===== src/rtl/alu_pkg.sv =====
// ---------------------------------------------------------------------------
// alu_pkg
// Shared definitions for the registered ALU and its sequencer:
//   - opcode width and opcode values understood by the ALU
//   - state encoding of the sequencer FSM
// ---------------------------------------------------------------------------
package alu_pkg;

  localparam int ALU_OP_W = 3;

  localparam logic [ALU_OP_W-1:0] ALU_PASS = 3'd0;
  localparam logic [ALU_OP_W-1:0] ALU_ADD  = 3'd1;
  localparam logic [ALU_OP_W-1:0] ALU_SUB  = 3'd2;
  localparam logic [ALU_OP_W-1:0] ALU_MUL  = 3'd3;
  localparam logic [ALU_OP_W-1:0] ALU_SHL  = 3'd4;

  // One state per ALU pipeline stage, plus the handshake states on each side.
  typedef enum logic [2:0] {
    IDLE = 3'd0,
    EXEC = 3'd1,
    RES  = 3'd2,
    FLAG = 3'd3,
    RESP = 3'd4
  } seq_state_t;

endpackage : alu_pkg


===== src/rtl/alu_sequencer.sv =====
// ---------------------------------------------------------------------------
// alu_sequencer
// Initiator for the registered ALU. Takes one operation over a valid/ready
// request port, drives and holds the ALU opcode/operands, waits for the ALU
// result stage and the zero-flag stage, then presents result and flags on a
// valid/ready response port. Strictly one operation in flight.
//
// Ports:
//   clk, rst                 clock (rising edge), async active-high reset
//   req_valid/req_ready      request handshake
//   req_op, req_a, req_b     opcode and operands of the request
//   alu_op, alu_in1, alu_in2 registered drive into the ALU
//   alu_res, alu_z           ALU result and registered zero flag
//   resp_valid/resp_ready    response handshake
//   resp_data, resp_zero     captured result and zero flag
//   resp_err                 request used an opcode the ALU does not define
//   busy                     an operation is in progress
// ---------------------------------------------------------------------------
module alu_sequencer
  import alu_pkg::*;
#(
  parameter int N = 16
) (
  input  logic                clk,
  input  logic                rst,
  input  logic                req_valid,
  output logic                req_ready,
  input  logic [ALU_OP_W-1:0] req_op,
  input  logic [N-1:0]        req_a,
  input  logic [N-1:0]        req_b,
  output logic [ALU_OP_W-1:0] alu_op,
  output logic [N-1:0]        alu_in1,
  output logic [N-1:0]        alu_in2,
  input  logic [N-1:0]        alu_res,
  input  logic [15:0]         alu_z,
  output logic                resp_valid,
  input  logic                resp_ready,
  output logic [N-1:0]        resp_data,
  output logic                resp_zero,
  output logic                resp_err,
  output logic                busy
);

  seq_state_t state_q;
  seq_state_t state_d;

  logic accept;
  logic resp_done;

  assign req_ready = (state_q == IDLE);
  assign busy      = (state_q != IDLE);
  assign accept    = req_valid && req_ready;
  assign resp_done = (state_q == RESP) && resp_valid && resp_ready;

  // State register.
  always_ff @(posedge clk or posedge rst) begin
    if (rst) begin
      state_q <= IDLE;
    end else begin
      state_q <= state_d;
    end
  end

  // Next state: the middle states are fixed one-cycle waits matching the
  // ALU's result register and the zero-flag register behind it.
  always_comb begin
    state_d = state_q;
    case (state_q)
      IDLE:    if (accept) state_d = EXEC;
      EXEC:    state_d = RES;
      RES:     state_d = FLAG;
      FLAG:    state_d = RESP;
      RESP:    if (resp_done) state_d = IDLE;
      default: state_d = IDLE;
    endcase
  end

  // ALU drive registers: loaded only on accept and otherwise held, so the
  // ALU keeps seeing the same operation until the next request arrives.
  always_ff @(posedge clk or posedge rst) begin
    if (rst) begin
      alu_op  <= ALU_PASS;
      alu_in1 <= '0;
      alu_in2 <= '0;
    end else if (accept) begin
      alu_op  <= req_op;
      alu_in1 <= req_a;
      alu_in2 <= req_b;
    end
  end

  // Response registers. The result is taken in RES, one edge before the
  // ALU's zero flag for that same result is available, which is taken in
  // FLAG together with raising resp_valid.
  always_ff @(posedge clk or posedge rst) begin
    if (rst) begin
      resp_valid <= 1'b0;
      resp_data  <= '0;
      resp_zero  <= 1'b0;
      resp_err   <= 1'b0;
    end else begin
      if (accept) begin
        resp_err <= (req_op > ALU_SHL);
      end
      if (state_q == RES) begin
        resp_data <= alu_res;
      end
      if (state_q == FLAG) begin
        resp_zero  <= |alu_z;
        resp_valid <= 1'b1;
      end
      if (resp_done) begin
        resp_valid <= 1'b0;
      end
    end
  end

endmodule : alu_sequencer


===== config.mk =====
export PLATFORM = asap7
export DESIGN_NAME = alu_sequencer
export DESIGN_NICKNAME = d
export VERILOG_FILES = /design/src/rtl/alu_pkg.sv /design/src/rtl/alu_sequencer.sv
export SDC_FILE = /design/constraint.sdc
export NUM_CORES = 1
export LEC_CHECK = 0
export ABC_AREA = 0
export BUFFER_PORTS_ARGS = -buffer_cell BUFx2_ASAP7_75t_R
export CAP_MARGIN = 0
export CORE_ASPECT_RATIO = 1.4
export CORE_MARGIN = 2.5
export CORE_UTILIZATION = 50
export CORNER = TC
export CTS_CLUSTER_SIZE = 16
export DETAILED_ROUTE_END_ITERATION = 12
export PLACE_DENSITY = 0.82
export SLEW_MARGIN = 10
export SYNTH_ARGS = -nofsm -noshare
export SYNTH_HDL_FRONTEND = slang
export SYNTH_SLANG_ARGS = --single-unit
export TNS_END_PERCENT = 30

===== constraint.sdc =====
# times in ps, capacitances in fF
create_clock -name clk -period 545 [get_ports clk]
set_input_delay 109 -clock clk [delete_from_list [all_inputs] [get_ports clk]]
set_output_delay 109 -clock clk [all_outputs]
set_load 1 [all_outputs]

### Word-level counts from Yosys, hierarchy flattened

Index checks and enable logic that the tools add are counted.

* $lt $le $gt $ge: 1
* eq/ne operators: 6
* multiplexer cells: 5
* reduce and logical (&&, ||, !) cells: 8

Operators with widths (count)
* $reduce_or A16 Y1: 1
* $pmux W3 S5: 1
* $eq A3 B2 Y1 const B: 2
* $mux W3: 2
* $eq A3 B1 Y1 const B: 1
* $eq A3 B3 Y1 const B: 1
* $gt A3 B3 Y1 const B: 1
* $logic_and A1 B1 Y1: 3
* $logic_not A3 Y1: 1
* $reduce_bool A3 Y1: 1
* $mux W1: 2
* $ne A2 B1 Y1 const B: 1
* $ne A2 B2 Y1 const B: 1
* $reduce_and A2 Y1: 1
* $reduce_bool A2 Y1: 1

* register bits: 57
* input port bits: 71
* output and inout bits: 56

### Longest topological paths before layout

* depth in word-level cells: 5
* mapped depth: 6
* depth with buffers taken out: 3

### Worst setup path after synthesis

OpenSTA, ideal clock, no wires.

* kind: input to register
* from: input req_valid
* to: register alu_in1[0]
* arrival: 223.4 ps
* data required time: 526.2 ps
* setup slack: 302.8 ps
* cell stages on the path: 4
* path through: AND4x2 -> BUFx6f -> OR2x2 -> OA21x2

* longest elaborated chain between the ends: 1

Ends and longest elaborated chain
* start, declared: line alu_sequencer.sv:26 `input logic req_valid,`
* $logic_and A1 B1 Y1: line alu_sequencer.sv:52 `assign accept = req_valid && req_ready;`
* end signal, assigned: line alu_sequencer.sv:87 `alu_in1 <= req_a;`
* end, declared: line alu_sequencer.sv:32 `output logic [N-1:0] alu_in1,`

No other way between the ends.
A chain may end at the register's enable or synchronous reset.

### Final worst setup path

* from: register state_q[1]
* to: output busy

* longest elaborated chain between the ends: 1

Ends and longest elaborated chain
* start, declared: line alu_sequencer.sv:44 `seq_state_t state_q;`
* start signal, assigned: line alu_sequencer.sv:60 `state_q <= state_d;`
* $reduce_bool A3 Y1: line alu_sequencer.sv:51 `assign busy = (state_q != IDLE);`
* end, declared: line alu_sequencer.sv:41 `output logic busy`

No other way between the ends.

==> impl_metrics.env <==
export IMPL_die_h_um=15.3
export IMPL_p_int_mw=0.466
export IMPL_ff2ff_path_depth=3
export IMPL_vias=2860
export IMPL_io_buffers=126
export IMPL_core_area_um2=73.4
export IMPL_reg2reg_to="alu_in2[1]$_DFFE_PP0P_"
export IMPL_routed_wl_m3_um=414
export IMPL_ios=127
export IMPL_cellLeakagePower_nw=35.0
export IMPL_hold_path_end="alu_in2[0]$_DFFE_PP0P_"
export IMPL_drc_errors=0
export IMPL_cts_resized=0
export IMPL_grt_use_total_pct=6.45
export IMPL_max_freq_ghz=2.52
export IMPL_grt_overflow=0
export IMPL_slew_violations=0
export IMPL_wirelength_m2_um=306
export IMPL_post_dp_hpwl_um=800
export IMPL_grt_pass1_vias=2793
export IMPL_layout_commonest_cell="BUFx2"
export IMPL_finalHoldViolations=0
export IMPL_power_share_clock_pct=14.3
export IMPL_ys_ff_latch=57
export IMPL_syn_cell_area_um2=38.2
export IMPL_clk_pin_slew_ps=29
export IMPL_reg2reg_slack_ps=200
export IMPL_start_util_pct=52.1
export IMPL_postCtsSetupBuffers=0
export IMPL_wl_m4_um=196
export IMPL_fin_worst_skew_ps=5.22
export IMPL_ant_nets=0
export IMPL_netlist_area_leader_share_pct=56.5
export IMPL_syn_area_per_cell_um2=0.151
export IMPL_worst_pin_slew_ps=242
export IMPL_grt_pass1_wl_mm=1.49
export IMPL_hold_depth=2
export IMPL_avgRoutedWirePerCell_um=1.96
export IMPL_p_seq_share_pct=36.4
export IMPL_finalCritPeriodShare_pct=72.8
export IMPL_ir_worst_vdd_v=0.00271
export IMPL_fillers=376
export IMPL_worstSetupStartpointType="flip-flop"
export IMPL_numCtsBuffers=9
export IMPL_hold_worst_slack_ps=65.2
export IMPL_cp_arrival_ps=288
export IMPL_grt_setup_unrepaired="no"
export IMPL_layout_common_cells="BUFx2 (136), INVx1 (57), DFFASRHQNx1 (57), TIEHIx1 (57), OA21x2 (52)"
export IMPL_yosys_warnings=1
export IMPL_hp_class="in -> reg"
export IMPL_drtIter0Drc=79
export IMPL_gp_congestion=0.538
export IMPL_drive_above_1_share_pct=54.1
export IMPL_num_antenna_cells=0
export IMPL_swShare_pct=31.8
export IMPL_drt_pre_antenna_iters=2
export IMPL_tns_ps=0
export IMPL_clk_latency_ps=61
export IMPL_required_ps=436
export IMPL_status="finished clean"
export IMPL_grt_max_degree=58
export IMPL_crit_fanout=23
export IMPL_r2r_start="state_q[1]$_DFFE_PP0P_"
export IMPL_synth_cell_types=25
export IMPL_relSlewSlack_pct=24.5
export IMPL_syn_inst=254
export IMPL_fin_nets=505
export IMPL_cts_tree="done"
export IMPL_critPathKind="reg -> out"
export IMPL_pwr_share_comb_pct=49.3
export IMPL_drv_cap=0
export IMPL_critPathCaptureType="output pin"
export IMPL_finalSetupViolations=0
export IMPL_clk_path_buf_depth=2
export IMPL_cts_sinks=57
export IMPL_fp_dieArea_um2=190
export IMPL_synthTopCellsByArea="DFFASRHQNx1 (57%), OA21x2 (14%), OR2x2 (6.9%)"
export IMPL_netSwitchingPower_mw=0.217
export IMPL_routed_via_density=5.59
export IMPL_htreeDepth=3
export IMPL_pwr_density_cell_nw_per_um2=13100
export IMPL_die_w_um=12.4
export IMPL_cts_hold_buf=0
export IMPL_yosysTopAreaCell="DFFASRHQNx1"
export IMPL_area_growth_syn_to_layout_pct=36.4
export IMPL_cts_root_buffer="BUFx2"
export IMPL_min_period_ps=397
export IMPL_hp_start="req_b[0]"
export IMPL_wirelength_mm=1.00
export IMPL_yosysSeqAreaShare_pct=56.5
export IMPL_rows=37
[flip-flops by register name, indices dropped and copies added, names as in the netlist]
signal / count
alu_in1: 16
alu_in2: 16
resp_data: 16
alu_op: 3
state_q: 3
resp_err: 1
resp_valid: 1
resp_zero: 1
[worst max path at each step]
stage	from	endpoint	slack, ps	depth (start not counted)
4_1_cts	state_q[1]$_DFFE_PP0P_	busy	145	3
3_3_place_gp	state_q[1]$_DFFE_PP0P_	alu_op[1]$_DFFE_PP0P_	209	3
2_1_floorplan	rst	alu_in1[0]$_DFFE_PP0P_	292	1
6_report	state_q[1]$_DFFE_PP0P_	busy	148	3
3_5_place_dp	state_q[1]$_DFFE_PP0P_	alu_in2[1]$_DFFE_PP0P_	206	3
5_1_grt	state_q[1]$_DFFE_PP0P_	busy	130	3
[cell families after synthesis]
group / count (synthesis) / synth area share, %
other cells: 1 / 0.114
flops: 57 / 56.5
simple gates: 64 / 15.6
xor+xnor: 1 / 0.420
buf+inv: 71 / 10.9
compound gates: 60 / 16.4
[critical path: stages (launching register included)]
cell and delay (ps):
DFFASRHQNx1 137, AND3x1 54, INVx1 12, BUFx2 21
[metrics by stage]
step	area (um2)	cells	utilization, %	total power [mW]	setup slack (ps)
final	52.1	512	71.1	0.684	148
after global routing	52.1	512	71.1	0.712	130
after CTS	52.1	512	71.1	0.690	145
after detailed placement	50.4	497	68.7	0.594	206
after global placement	50.4	497	68.7	0.589	209
after floorplan	40.7	310	-	0.515	292
[power by group through the flow]
stage | Sequential (mW) | Clock [mW] | Combinational [mW]
after detailed placement | 0.254 | 0 | 0.340
after CTS | 0.249 | 0.0986 | 0.342
after floorplan | 0.240 | 0 | 0.275
after global routing | 0.252 | 0.104 | 0.356
final | 0.249 | 0.0980 | 0.337
after global placement | 0.253 | 0 | 0.336
[cell usage after synthesis]
cell type / count
AND2x2: 1
AND3x1: 1
AND4x2: 1
AO21x1: 3
AOI21x1: 1
BUFx2: 3
BUFx3: 1
BUFx6f: 9
DFFASRHQNx1: 57
INVx1: 58
NAND2x1: 2
NAND2x2: 2
NOR2x1: 2
OA211x2: 1
OA21x2: 52
OA22x2: 1
OA31x2: 1
OAI21x1: 1
OR2x2: 30
OR2x4: 5
OR3x1: 16
OR4x1: 2
OR5x1: 2
TIEHIx1: 1
XOR2x2: 1
[layout make-up]
type                       count  area [um2]  area share, %
inverter                      58        2.55           4.89
tie                           57        2.49           4.78
timing repair buffer         126        9.19           17.6
tap                           74        2.16           4.14
clock buffer                  15        1.72           3.30
multi-input combinational    125        12.4           23.8
sequential                    57        21.6           41.4
[routing by layer]
layer	vias to the layer above	global-route usage (%)	part of all wire, %
M5	0	3.58	8.6
M1	1087	-	-
M6	0	0	0
M3	227	11.1	41
M7	-	0	0
M2	1478	10.9	30
M4	68	6.82	20
No activity file was read; power rests on OpenSTA's default activity.
